--- src/rtl/operand_fetch.sv ---
// rtl/operand_fetch.sv - issue-side operand fetch with write scoreboard, RAW/WAW stalls,
// same-cycle writeback bypass and registered operand bundle.
module operand_fetch #(
  parameter bit BYPASS = 1'b1
) (
  input  logic        clk,
  input  logic        rst_n,
  input  logic        iss_valid,
  output logic        iss_ready,
  input  logic [3:0]  iss_src0,
  input  logic [3:0]  iss_src1,
  input  logic [3:0]  iss_dst,
  input  logic        iss_wen,
  output logic [3:0]  rd0_num,
  output logic [3:0]  rd1_num,
  input  logic [31:0] rd0_data,
  input  logic [31:0] rd1_data,
  output logic        op_valid,
  input  logic        op_ready,
  output logic [31:0] op_a,
  output logic [31:0] op_b,
  output logic [3:0]  op_dst,
  output logic        op_wen,
  input  logic        wb_valid,
  input  logic [3:0]  wb_num,
  input  logic [31:0] wb_data,
  output logic        wr_en,
  output logic [3:0]  wr_num,
  output logic [31:0] wr_data,
  output logic        sb_err
);

  // Bit 0 stays zero so r0 never reads as pending and register numbers index directly.
  logic [15:0] pending;
  logic [15:0] pending_nxt;
  logic [15:0] wb_hit;
  logic        src0_haz;
  logic        src1_haz;
  logic        waw_haz;
  logic        out_free;
  logic        accept;
  logic        dst_wen;
  logic        wb_bad;

  assign rd0_num = iss_src0;
  assign rd1_num = iss_src1;
  assign wr_en   = wb_valid && (wb_num != 4'd0);
  assign wr_num  = wb_num;
  assign wr_data = wb_data;

  // One-hot of the register being written back this cycle; r0 writebacks never hit.
  always_comb begin
    wb_hit = '0;
    if (wb_valid && (wb_num != 4'd0)) wb_hit[wb_num] = 1'b1;
  end

  always_comb begin
    if (BYPASS) begin
      src0_haz = pending[iss_src0] && !wb_hit[iss_src0];
      src1_haz = pending[iss_src1] && !wb_hit[iss_src1];
    end else begin
      src0_haz = pending[iss_src0] || wb_hit[iss_src0];
      src1_haz = pending[iss_src1] || wb_hit[iss_src1];
    end
  end

  assign waw_haz   = iss_wen && pending[iss_dst] && !wb_hit[iss_dst];
  assign out_free  = !op_valid || op_ready;
  assign iss_ready = out_free && !src0_haz && !src1_haz && !waw_haz;
  assign accept    = iss_valid && iss_ready;
  assign dst_wen   = iss_wen && (iss_dst != 4'd0);
  assign wb_bad    = wb_valid && !pending[wb_num];

  // Clear from writeback first, then set from accept, so a same-register collision stays pending.
  always_comb begin
    pending_nxt = pending & ~wb_hit;
    if (accept && dst_wen) pending_nxt[iss_dst] = 1'b1;
    pending_nxt[0] = 1'b0;
  end

  always_ff @(posedge clk or negedge rst_n) begin
    if (!rst_n) begin
      pending  <= '0;
      op_valid <= 1'b0;
      op_a     <= '0;
      op_b     <= '0;
      op_dst   <= '0;
      op_wen   <= 1'b0;
      sb_err   <= 1'b0;
    end else begin
      pending <= pending_nxt;
      if (wb_bad) sb_err <= 1'b1;
      if (accept) begin
        op_valid <= 1'b1;
        op_a     <= wb_hit[iss_src0] ? wb_data : rd0_data;
        op_b     <= wb_hit[iss_src1] ? wb_data : rd1_data;
        op_dst   <= iss_dst;
        op_wen   <= dst_wen;
      end else if (op_ready) begin
        op_valid <= 1'b0;
      end
    end
  end

endmodule

--- config.mk ---
export PLATFORM = asap7
export DESIGN_NAME = operand_fetch
export DESIGN_NICKNAME = d
export VERILOG_FILES = /design/src/rtl/operand_fetch.sv
export SDC_FILE = /design/constraint.sdc
export NUM_CORES = 1
export LEC_CHECK = 0
export BUFFER_PORTS_ARGS = -buffer_cell BUFx2_ASAP7_75t_R
export CORE_ASPECT_RATIO = 0.9
export CORE_MARGIN = 3
export CORE_UTILIZATION = 51
export CORNER = WC
export CTS_CLUSTER_SIZE = 40
export DETAILED_ROUTE_END_ITERATION = 6
export HOLD_SLACK_MARGIN = 2.0
export PLACE_DENSITY_LB_ADDON = 0.3
export SETUP_SLACK_MARGIN = 10.0
export SLEW_MARGIN = 40
export SYNTH_ARGS = -nofsm -noshare
export SYNTH_HDL_FRONTEND = slang
export SYNTH_SLANG_ARGS = --single-unit
--- constraint.sdc ---
# times in ps, capacitances in fF
create_clock -name clk -period 648 [get_ports clk]
set_clock_uncertainty 20 [all_clocks]
set_input_delay 64.8 -clock clk [delete_from_list [all_inputs] [get_ports clk]]
set_output_delay 64.8 -clock clk [all_outputs]
set_load 2 [all_outputs]
[Word level (Yosys, flattened, before mapping)]
Cells that the tools add are included.
Storage, ports and cells
  flip-flop bits (word level): 86
  input port bits: 118
  word-level logic and storage cells: 66
Cells by class
  $lt $le $gt $ge: 6
  muxes and demuxes: 24
  bitwise operators: 3
  reductions and logical operators: 26
Operators with widths (number)
  $mux 32: 2
  $mux 16: 2
  $bmux 1 s4: 7
  $lt 4x5->1 const B: 4
  $and 16x16->16: 1
  $not 16->16: 1
  $or 16x16->16: 1
  $logic_and 1x1->1: 14
  $mux 1: 11
  $demux 1 s4: 2
  $ge 4x1->1 const B: 2
  $logic_not 1->1: 8
  $reduce_bool 4->1: 2
  $reduce_bool 2->1: 1
  $logic_or 1x1->1: 1

[Longest topological paths before layout]
Gate-level depths: netlist (run 1).
  depth in word-level cells: 16
  gate-level depth with buffers: 12
  depth with buffers taken out: 7

[Worst setup path after synthesis (run 1)]
OpenSTA, ideal clock, no wires.
  path kind: input -> output
  start point: input wb_num[2]
  end point: output iss_ready
  data arrival time: 480.6 ps
  setup slack: 82.6 ps
  stages: 10
  path buffers: 4
  path through: BUFx4f > XNOR2x1 > AND5x1 > AOI221x1 > OR3x1 > OAI21x1 > BUFx3 > BUFx3 > OA211x2 > BUFx2
On the way
  word-level cells in the longest chain between the ends: 13
  elaborated cells between the ends (all ways): 26
  those cells by class: 2 x order compare; 9 x mux; 15 x reduce/logical
RTL lines
  from (decl): RTL line 25  | input logic [3:0] wb_num,
  $lt 4x5->1 (implied by the code) / $ge 4x1->1 (equally long branches): RTL line 54  | if (wb_valid && (wb_num != 4'd0)) wb_hit[wb_num] = 1'b1;
  $logic_and 1x1->1 (implied by the code): RTL line 54
  $mux 1 (implied by the code): RTL line 54
  $demux 1 s4: RTL line 54
  $mux 16 *: RTL line 54
  $bmux 1 s4: RTL line 59  | src0_haz = pending[iss_src0] && !wb_hit[iss_src0];
  $mux 1 (implied by the code): RTL line 59
  $logic_not 1->1: RTL line 59
  $logic_and 1x1->1: RTL line 59
  $logic_not 1->1: RTL line 69  | assign iss_ready = out_free && !src0_haz && !src1_haz && !waw_haz;
  $logic_and 1x1->1 (2 in a row): RTL line 69
  $logic_and 1x1->1 *: RTL line 69
  to (decl): RTL line 9  | output logic iss_ready,
Mark *: on every way between the ends. The rest lies on a longest branch, timed or not. The select of a mux whose other input is x is not followed.

[Final worst setup path (run 1)]
  start point: register pending[2]
  end point: output iss_ready
On the way
  word-level cells in the longest chain between the ends: 7
  elaborated cells between the ends (all ways): 16
  those cells by class: 6 x mux; 10 x reduce/logical
RTL lines
  from (decl): RTL line 34  | logic [15:0] pending;
  from (signal assigned): RTL line 91  | pending <= pending_nxt;
  $bmux 1 s4: RTL line 59
  $mux 1 (implied by the code): RTL line 59
  $logic_and 1x1->1: RTL line 59
  $logic_not 1->1: RTL line 69
  $logic_and 1x1->1 (2 in a row): RTL line 69
  $logic_and 1x1->1 *: RTL line 69
Marked as above.

==> results of run 1 <==
[synth_stat cells (all sizes together)]
| cell | number | area, µm² |
|---|---|---|
| AOI22 | 1 | 0.146 |
| NOR2 | 5 | 0.437 |
| AO32 | 16 | 1.87 |
| AO31 | 65 | 15.2 |
| INV | 106 | 4.67 |
| AO21 | 70 | 6.12 |
| AND4 | 8 | 0.816 |
| OR3 | 14 | 1.22 |
| OR2 | 1 | 0.0875 |
| OR4 | 11 | 1.12 |
| AND2 | 77 | 6.74 |
| OA211 | 26 | 3.03 |
| OR5 | 1 | 0.117 |
| OA31 | 3 | 0.656 |
| AND3 | 15 | 1.43 |
| AOI21 | 3 | 0.350 |
| OAI21 | 2 | 0.233 |
| OA21 | 69 | 7.04 |
| BUF | 125 | 9.83 |
| AO221 | 3 | 0.437 |
| XNOR2 | 8 | 1.30 |
| DFFASRHQN | 86 | 32.6 |
| NOR3 | 1 | 0.160 |
| NAND2 | 39 | 3.41 |
| AOI221 | 2 | 0.408 |
| TIEHI | 1 | 0.0437 |
| NAND3 | 1 | 0.160 |
| XOR2 | 3 | 0.481 |
| AND5 | 3 | 0.350 |
[critical path: cells and delay by family, from the launching register on]
kind	cells	cell delay, ps
buf+inv	3	119
simple gates	2	73
compound gates	3	147
flops	1	97
[cells in the final DEF, fill, tap and decap left out, types with 5 or more instances in the layout]
cell type / n
AND2x2: 77
AND3x1: 14
AND4x1: 8
AO21x1: 70
AO31x2: 65
AO32x1: 16
BUFx2: 274
BUFx3: 6
BUFx4: 9
BUFx6f: 10
DFFASRHQNx1: 86
INVx1: 104
NAND2x1: 39
NOR2x1: 5
OA211x2: 26
OA21x2: 69
OR3x1: 14
OR4x1: 11
TIEHIx1: 86
XNOR2x2: 7
[registers in the layout (all words and copies together), names as in the netlist]
register  count
op_b         32
op_dst        4
op_wen        1
pending      15
op_a         32
sb_err        1
op_valid      1
[cells by family after synthesis]
family                 Yosys count  share of synthesized area (%)
flip-flops                      86                           32.5
XOR/XNOR                        11                           1.77
buffers and inverters          231                           14.4
AND/OR/NAND/NOR                176                           16.0
AO/OA/AOI/OAI                  260                           35.3
other                            1                         0.0436
[worst min-delay path by stage]
stage / start / to / slack [ps] / cells after the start
after detailed placement: rst_n / op_b[19]$_DFFE_PN0P_ / 54 / 1
after floorplan: rst_n / op_a[0]$_DFFE_PN0P_ / 17 / 0
after CTS: rd0_data[12] / op_a[12]$_DFFE_PN0P_ / 4 / 3
final: rd0_data[24] / op_a[24]$_DFFE_PN0P_ / 9 / 3
after global placement: sb_err$_DFFE_PN0P_ / sb_err$_DFFE_PN0P_ / 64 / 1
after global routing: rd0_data[31] / op_a[31]$_DFFE_PN0P_ / 2 / 3
[power groups by stage]
| stage | Combinational, mW | Clock (mW) | Sequential [mW] |
|---|---|---|---|
| after floorplan | 0.208 | 0 | 0.185 |
| after global placement | 0.279 | 0 | 0.187 |
| after detailed placement | 0.282 | 0 | 0.188 |
| after CTS | 0.288 | 0.0671 | 0.183 |
| after global routing | 0.302 | 0.0712 | 0.184 |
| final | 0.288 | 0.0663 | 0.182 |
[what timing repair did]
item / CTS / global route
endpoints found under the hold margin: 36 / 12
setup endpoints to repair: 1 / 10
pin swaps: 1 / 0
hold buffers: 5 / 12
setup buffers: 9 / 0
resized for setup: 0 / 3
[metal layers]
metal  vias to the layer above  part of all wire, %  global-route usage [%]
M7                           -                    0                       0
M6                           0                    0                       0
M5                           0                  9.0                    4.19
M4                         159                   18                    5.54
M3                         717                   42                    15.8
M2                        4283                   32                    17.9
M1                        2983                    -                       -
[final cells by class]
| cell class | instances | area, µm² | share of cell area (%) |
|---|---|---|---|
| clock buffer | 12 | 1.14 | 0.937 |
| clock inverter | 3 | 0.262 | 0.216 |
| inverter | 106 | 4.67 | 3.84 |
| multi-input combinational | 447 | 53.3 | 43.9 |
| sequential | 86 | 32.6 | 26.9 |
| tap | 96 | 2.80 | 2.31 |
| tie | 86 | 3.76 | 3.10 |
| timing repair buffer | 293 | 22.8 | 18.8 |
==> impl_metrics.ini, run 1 <==
[power_and_ir_drop]
pwr-share-comb_pct = 53.7
p_leak_nw = 1170
sequentialPowerShare_pct = 34.0
ir_drop_mv = 1.64
power_switching_mw = 0.199
total_power_mw = 0.537
cellPowerDensity_mw_per_mm2 = 4420
switching_share_pct = 37.0
pwr-share-clk_pct = 12.4
p_int_mw = 0.337

[drt]
wire_per_inst_um = 2.71
dr.pass1.iters = 4
wl_m4_um = 539
vias = 8142
drtAntennaViolNets = 0
drc = 0
postRouteWirelength_um = 3060
drt_iter0_drc = 226
wl_m3_um = 1280
vias_per_cell = 7.21
wl_m2_um = 965

[logic_synthesis]
ys_seq_area_share_pct = 32.5
syn_avg_cell_area_um2 = 0.131
ys_types = 35
ys_warn_count = 1
synth_cells = 765
synth_area_um2 = 100
synth-seq-cells = 86

[place]
place_inst = 1084
place_area_um2 = 117
io_buffers = 234
gp_congestion = 0.600
pre_cts_ws_ps = 40.7
dp_hpwl_um = 2410

[clocking]
cts-root-buf = BUFx4
clock_path_buffers = 2
clk_pin_slew_ps = 39
htreeDepth = 3
cts_tree = built
clk_latency_ps = 94
cts.sink_count = 86
cts_buffers = 9

[cells_and_area]
syn_to_final_growth_pct = 20.8
post-route-util_pct = 63.5
final_cell_count_no_fill = 1129
diodes = 0
n_fill_cell = 1048
layout-drive-gt1-share_pct = 54.4
stdcell_area_um2 = 121
nets = 1147

[die]
initial_core_util_pct = 52.6
fp.dieW_um = 20.8
die_h_um = 19.3
dieArea_um2 = 402
io_pins = 235
rows = 48
fp.coreArea_um2 = 191

[worst_setup_path]
startpoint = pending[2]$_DFF_PN0_
r2r_setup_slack_ps = 31
worst_path_largest_cell_delay_ps = 97
crit_path_end = iss_ready
cp-start-kind = flip-flop
crit_type = flip-flop to output port
crit_chain = INVx1 > OA211x2 > OR3x1 > AND3x1 > OAI21x1 > BUFx6f > OA211x2 > BUFx2
path_max_fanout = 8
cp.arrival_ps = 534
endpoint_kind = output port
crit_path_frequent_cell = OA211x2
cp.required_ps = 563
crit_slowest_cell = DFFASRHQNx1
ff2ff_path_depth = 10
r2r-start = pending[5]$_DFF_PN0_
reg2reg_to = op_a[28]$_DFFE_PN0P_

[timing]
setup_tns_ps = 0
min_period_ps = 619
drv_slew = 0
rsz0062_at_grt = false
hold_slack_ps = 9.16
slew_headroom_pct = 50.9
hold_violations = 0
layout_setup_ws_ps = 29.3
finalCritPeriodShare_pct = 95.5
worst_slew_pin_slew_ps = 157
fmax_ghz = 1.62
setup_viol = 0

[job]
cap_violations = 0

[global_routing]
globalRouteOverflowTotal = 0
grt_pass1_vias = 7389
grt_max_degree = 54
grt.total_usage_pct = 8.80
grt_first_pass_wirelength_um = 4420

[min_path]
hold_path_class = input port to flip-flop

[status]
status = finished clean
No activity file was read; power rests on OpenSTA's default activity.
==> inputs of run 2 (changes only) <==
PLACE_DENSITY_LB_ADDON = 0.15   (was 0.3)
==> impl_metrics.ini, run 2 (synthesis results as in run 1) <==
[clocking]
clk_latency_ps = 94
cts-root-buf = BUFx4
cts.sink_count = 86
clk_pin_slew_ps = 39
cts_buffers = 9
clock_path_buffers = 2
htreeDepth = 3
cts_tree = built

[timing]
slew_headroom_pct = 52.2
setup_tns_ps = 0
min_period_ps = 614
rsz0062_at_grt = false
drv_slew = 0
setup_viol = 0
finalCritPeriodShare_pct = 94.8
worst_slew_pin_slew_ps = 153
fmax_ghz = 1.63
hold_violations = 0

[place]
io_buffers = 234
place_area_um2 = 117
gp_congestion = 0.562
dp_hpwl_um = 2410

[drt]
wl_m3_um = 1300
vias_per_cell = 7.30
wire_per_inst_um = 2.74
drtAntennaViolNets = 0
dr.pass1.iters = 4
drc = 0
postRouteWirelength_um = 3060
wl_m2_um = 1100
dr.max_layer_used = M5
wl_m4_um = 426
drt_iter0_drc = 193
vias = 8151

[power_and_ir_drop]
ir_drop_mv = 1.65
cellPowerDensity_mw_per_mm2 = 4510
p_leak_nw = 1160

[worst_setup_path]
path_max_fanout = 5
cp.arrival_ps = 529
crit_path_frequent_cell = OA211x2
crit_type = flip-flop to output port
endpoint_kind = output port
crit_chain = NAND2x1 > OA211x2 > OR4x1 > AND4x1 > AOI22x1 > OA211x2 > BUFx2
cp.required_ps = 563
cp-start-kind = flip-flop
cp_num_buf_inv = 1
critPathTopFamily = compound AO/OA/AOI/OAI gates
worst_path_largest_cell_delay_ps = 138
crit_slowest_cell = DFFASRHQNx1

[die]
initial_core_util_pct = 52.6
dieArea_um2 = 402
fp.dieW_um = 20.8
die_h_um = 19.3
fp.coreArea_um2 = 191
rows = 48
io_pins = 235

[global_routing]
grt_first_pass_wirelength_um = 4370
grt_max_degree = 46
globalRouteOverflowTotal = 0
grt_pass1_vias = 7216
grt.total_usage_pct = 8.73

[cells_and_area]
layout-drive-gt1-share_pct = 53.9
final_common_cell = BUFx2
diodes = 0
final_cell_mix = BUFx2, INVx1, DFFASRHQNx1, TIEHIx1, AND2x2
stdcell_area_um2 = 121
syn_to_final_growth_pct = 20.4
nets = 1135
reg.largest.list = op_a (32), op_b (32), pending (15)

[status]
status = finished clean

[job]
cap_violations = 0

[min_path]
hold_path_class = input port to flip-flop
==> run 2: final timing paths <==
check                                 startpoint                     to  slack (ps)  depth (start not counted)
min reg2reg                   sb_err$_DFFE_PN0P_     sb_err$_DFFE_PN0P_          62                          1
max in group asynchronous                  rst_n  op_dst[1]$_DFFE_PN0P_         497                          5
max                         pending[9]$_DFF_PN0_              iss_ready          34                          7
min in group asynchronous                  rst_n   op_a[21]$_DFFE_PN0P_          10                          4
max reg2reg                pending[13]$_DFF_PN0_    op_b[9]$_DFFE_PN0P_          41                         11
min                                  rd0_data[1]    op_a[1]$_DFFE_PN0P_           8                          3
==> run 2: layout make-up <==
cell class | instances | area (µm²)
clock buffers | 13 | 1.57
fillers | 1082 | 70.2
multi-input cells | 447 | 53.3
repair buffers | 281 | 22.0
tie cells | 86 | 3.76
inverters | 106 | 4.67
well taps | 96 | 2.80
flip-flops and latches | 86 | 32.6
clock inverters | 2 | 0.160
==> run 2: stage by stage <==
| stage | setup WS, ps | std cells | power [mW] | utilization [%] | hold WS (ps) |
|---|---|---|---|---|---|
| after floorplan | 82.6 | 850 | 0.394 | - | 16.6 |
| after global placement | 28.4 | 1077 | 0.467 | 61.0 | 62.0 |
| after detailed placement | 20.3 | 1081 | 0.470 | 61.5 | 56.3 |
| after CTS | 20.7 | 1106 | 0.548 | 62.8 | 2.44 |
| after global routing | 11.9 | 1117 | 0.566 | 63.3 | 2.09 |
| final | 33.8 | 1117 | 0.545 | 63.3 | 7.88 |
==> run 2: layer usage <==
layer	up-vias	global-route usage (%)
M4	141	4.63
M1	2960	-
M2	4427	19.0
M6	0	0
M7	-	0
M3	623	15.6
M5	0	3.79
==> run 2: power by group <==
| part | leakage [nW] | internal (mW) | switching (mW) | total [mW] |
|---|---|---|---|---|
| clock network | 30.1 | 0.0360 | 0.0413 | 0.0774 |
| registers | 216 | 0.169 | 0.0153 | 0.185 |
| logic | 917 | 0.141 | 0.141 | 0.283 |
| total | 1160 | 0.346 | 0.198 | 0.545 |
==> run 2: what timing repair did <==
action | 4_1_cts | 5_1_grt
setup buffers | 4 | 1
cloned | 0 | 0
hold endpoints to repair | 36 | 8
hold buffers | 6 | 8
gates resized for setup | 0 | 0
pin swaps | 1 | 0
setup endpoints to repair | 1 | 1
==> run 2: worst min-delay path: cells and delay by family <==
kind,cells,cell delay [ps]
buffers and inverters,1,23
AO/OA/AOI/OAI,2,63
==> inputs of run 3 (changes only) <==
CORE_MARGIN = 1.5   (was 3)
==> impl_metrics.ini, run 3 (synthesis results as in run 1) <==
[die]
dieArea_um2 = 290
io_pins = 235
rows = 48
initial_core_util_pct = 52.6
fp.coreArea_um2 = 191
die_h_um = 16.3
fp.dieW_um = 17.8

[power_and_ir_drop]
ir_drop_mv = 1.78
power_switching_mw = 0.197
switching_share_pct = 36.3
p_int_mw = 0.344
cellPowerDensity_mw_per_mm2 = 4450
pwr-share-clk_pct = 13.9
pwr-share-comb_pct = 52.4
p_leak_nw = 1180
sequentialPowerShare_pct = 33.6

[status]
status = finished clean

[global_routing]
globalRouteOverflowTotal = 0
grt_pass1_vias = 7281
m2_usage_pct = 26.4
grt_max_degree = 42
grt_first_pass_wirelength_um = 4050
grt_use_m3_pct = 19.7
grt_use_m4_pct = 4.10
busiest_layer = M2
grt.total_usage_pct = 10.9

[drt]
drtAntennaViolNets = 0
drt_iter0_drc = 215
dr.pass1.iters = 4
drc = 0
postRouteWirelength_um = 2700
wire_per_inst_um = 2.36
vias = 8215
vias_per_cell = 7.20

[cells_and_area]
stdcell_area_um2 = 122
reg.largest.list = op_a (32), op_b (32), pending (15)
final_common_cell = BUFx2
layout-drive-gt1-share_pct = 54.9
nets = 1159
post-route-util_pct = 63.9
syn_to_final_growth_pct = 21.5
diodes = 0
final_cell_mix = BUFx2, INVx1, DFFASRHQNx1, TIEHIx1, AND2x2

[worst_setup_path]
cp.required_ps = 696
cp.arrival_ps = 669
r2r_setup_slack_ps = 27
cp-start-kind = flip-flop
crit_type = flip-flop to flip-flop
ff2ff_path_depth = 11
r2r-start = pending[5]$_DFF_PN0_
path_max_fanout = 31
reg2reg_to = op_b[18]$_DFFE_PN0P_
endpoint_kind = flip-flop

[place]
place_area_um2 = 117
pre_cts_ws_ps = 36.6
dp_hpwl_um = 2030
io_buffers = 234
gp_congestion = 0.580

[clocking]
clock_path_buffers = 2
cts_buffers = 9
cts-root-buf = BUFx4
cts.sink_count = 86
cts_tree = built
clk_pin_slew_ps = 38
clk_latency_ps = 97
htreeDepth = 3

[timing]
min_period_ps = 621
fmax_ghz = 1.61
finalCritPeriodShare_pct = 95.8
setup_tns_ps = 0
hold_violations = 0
drv_slew = 0
setup_viol = 0
slew_headroom_pct = 46.3
worst_slew_pin_slew_ps = 172
rsz0062_at_grt = true
layout_setup_ws_ps = 27.0

[job]
cap_violations = 0

[min_path]
hold_depth = 3
hold_start = rd0_data[4]
hold_path_class = input port to flip-flop
holdPathEnd = op_a[4]$_DFFE_PN0P_
-- run 3: cell count changes in the layout (fill, tap and decap cells not counted), sizes merged --
cell  previous run  this run
INV            108       110
BUF            294       316
-- run 3: final cells by class --
type / instances / area [µm²]
well taps: 96 / 2.80
repair buffers: 305 / 23.3
tie cells: 86 / 3.76
multi-input cells: 447 / 53.3
inverters: 106 / 4.67
fillers: 1055 / 69.0
flip-flops and latches: 86 / 32.6
clock buffers: 11 / 1.33
clock inverters: 4 / 0.350
-- run 3: per-layer routing --
layer / share of wire (%) / wire [µm]
M3: 43 / 1160
M2: 38 / 1030
M5: 5.6 / 150
M4: 13 / 354
M7: 0 / 0
M6: 0 / 0
-- run 3: repair_timing --
action | in CTS | in global routing
setup buffers | 8 | 3
hold buffers | 10 | 17
setup endpoints to repair | 1 | 1
endpoints found under the hold margin | 66 | 20
pin swaps | 1 | 0
gates resized for setup | 0 | 1
-- run 3: worst max-delay path by stage --
stage                                      end  cells past startpoint  slack, ps             startpoint
after floorplan                      iss_ready                     10         83              wb_num[2]
after global placement      op_wen$_DFFE_PN0P_                      9         39            iss_src1[0]
after detailed placement    op_wen$_DFFE_PN0P_                      9         37            iss_src1[0]
after CTS                            iss_ready                      9         14   pending[5]$_DFF_PN0_
after global routing                 iss_ready                      9          7  pending[11]$_DFF_PN0_
final                     op_b[18]$_DFFE_PN0P_                     11         27   pending[5]$_DFF_PN0_
-- run 3: power by group through the flow --
stage,combinational (mW),sequential (mW),clock [mW]
2_1_floorplan,0.208,0.185,0
3_3_place_gp,0.277,0.187,0
3_5_place_dp,0.278,0.187,0
4_1_cts,0.283,0.182,0.0769
5_1_grt,0.298,0.184,0.0806
6_report,0.285,0.183,0.0757
-- run 3: through the flow --
step                      hold slack, ps  total power, mW  cells
after floorplan                     16.6            0.394    850
after global placement              62.1            0.463   1084
after detailed placement            61.9            0.465   1084
after CTS                           2.84            0.542   1117
after global routing                1.96            0.563   1141
final                               7.74            0.543   1141
-- run 3: worst max-delay path, stage by stage, from the launching register on --
cell and delay, ps:
DFFASRHQNx1 102, BUFx2 43, NAND2x1 15, OA211x2 43, OA31x2 38, AO32x1 44
AOI22x1 26, BUFx6f 31, BUFx2 53, NAND3x1 45, BUFx5 74, OA21x2 50
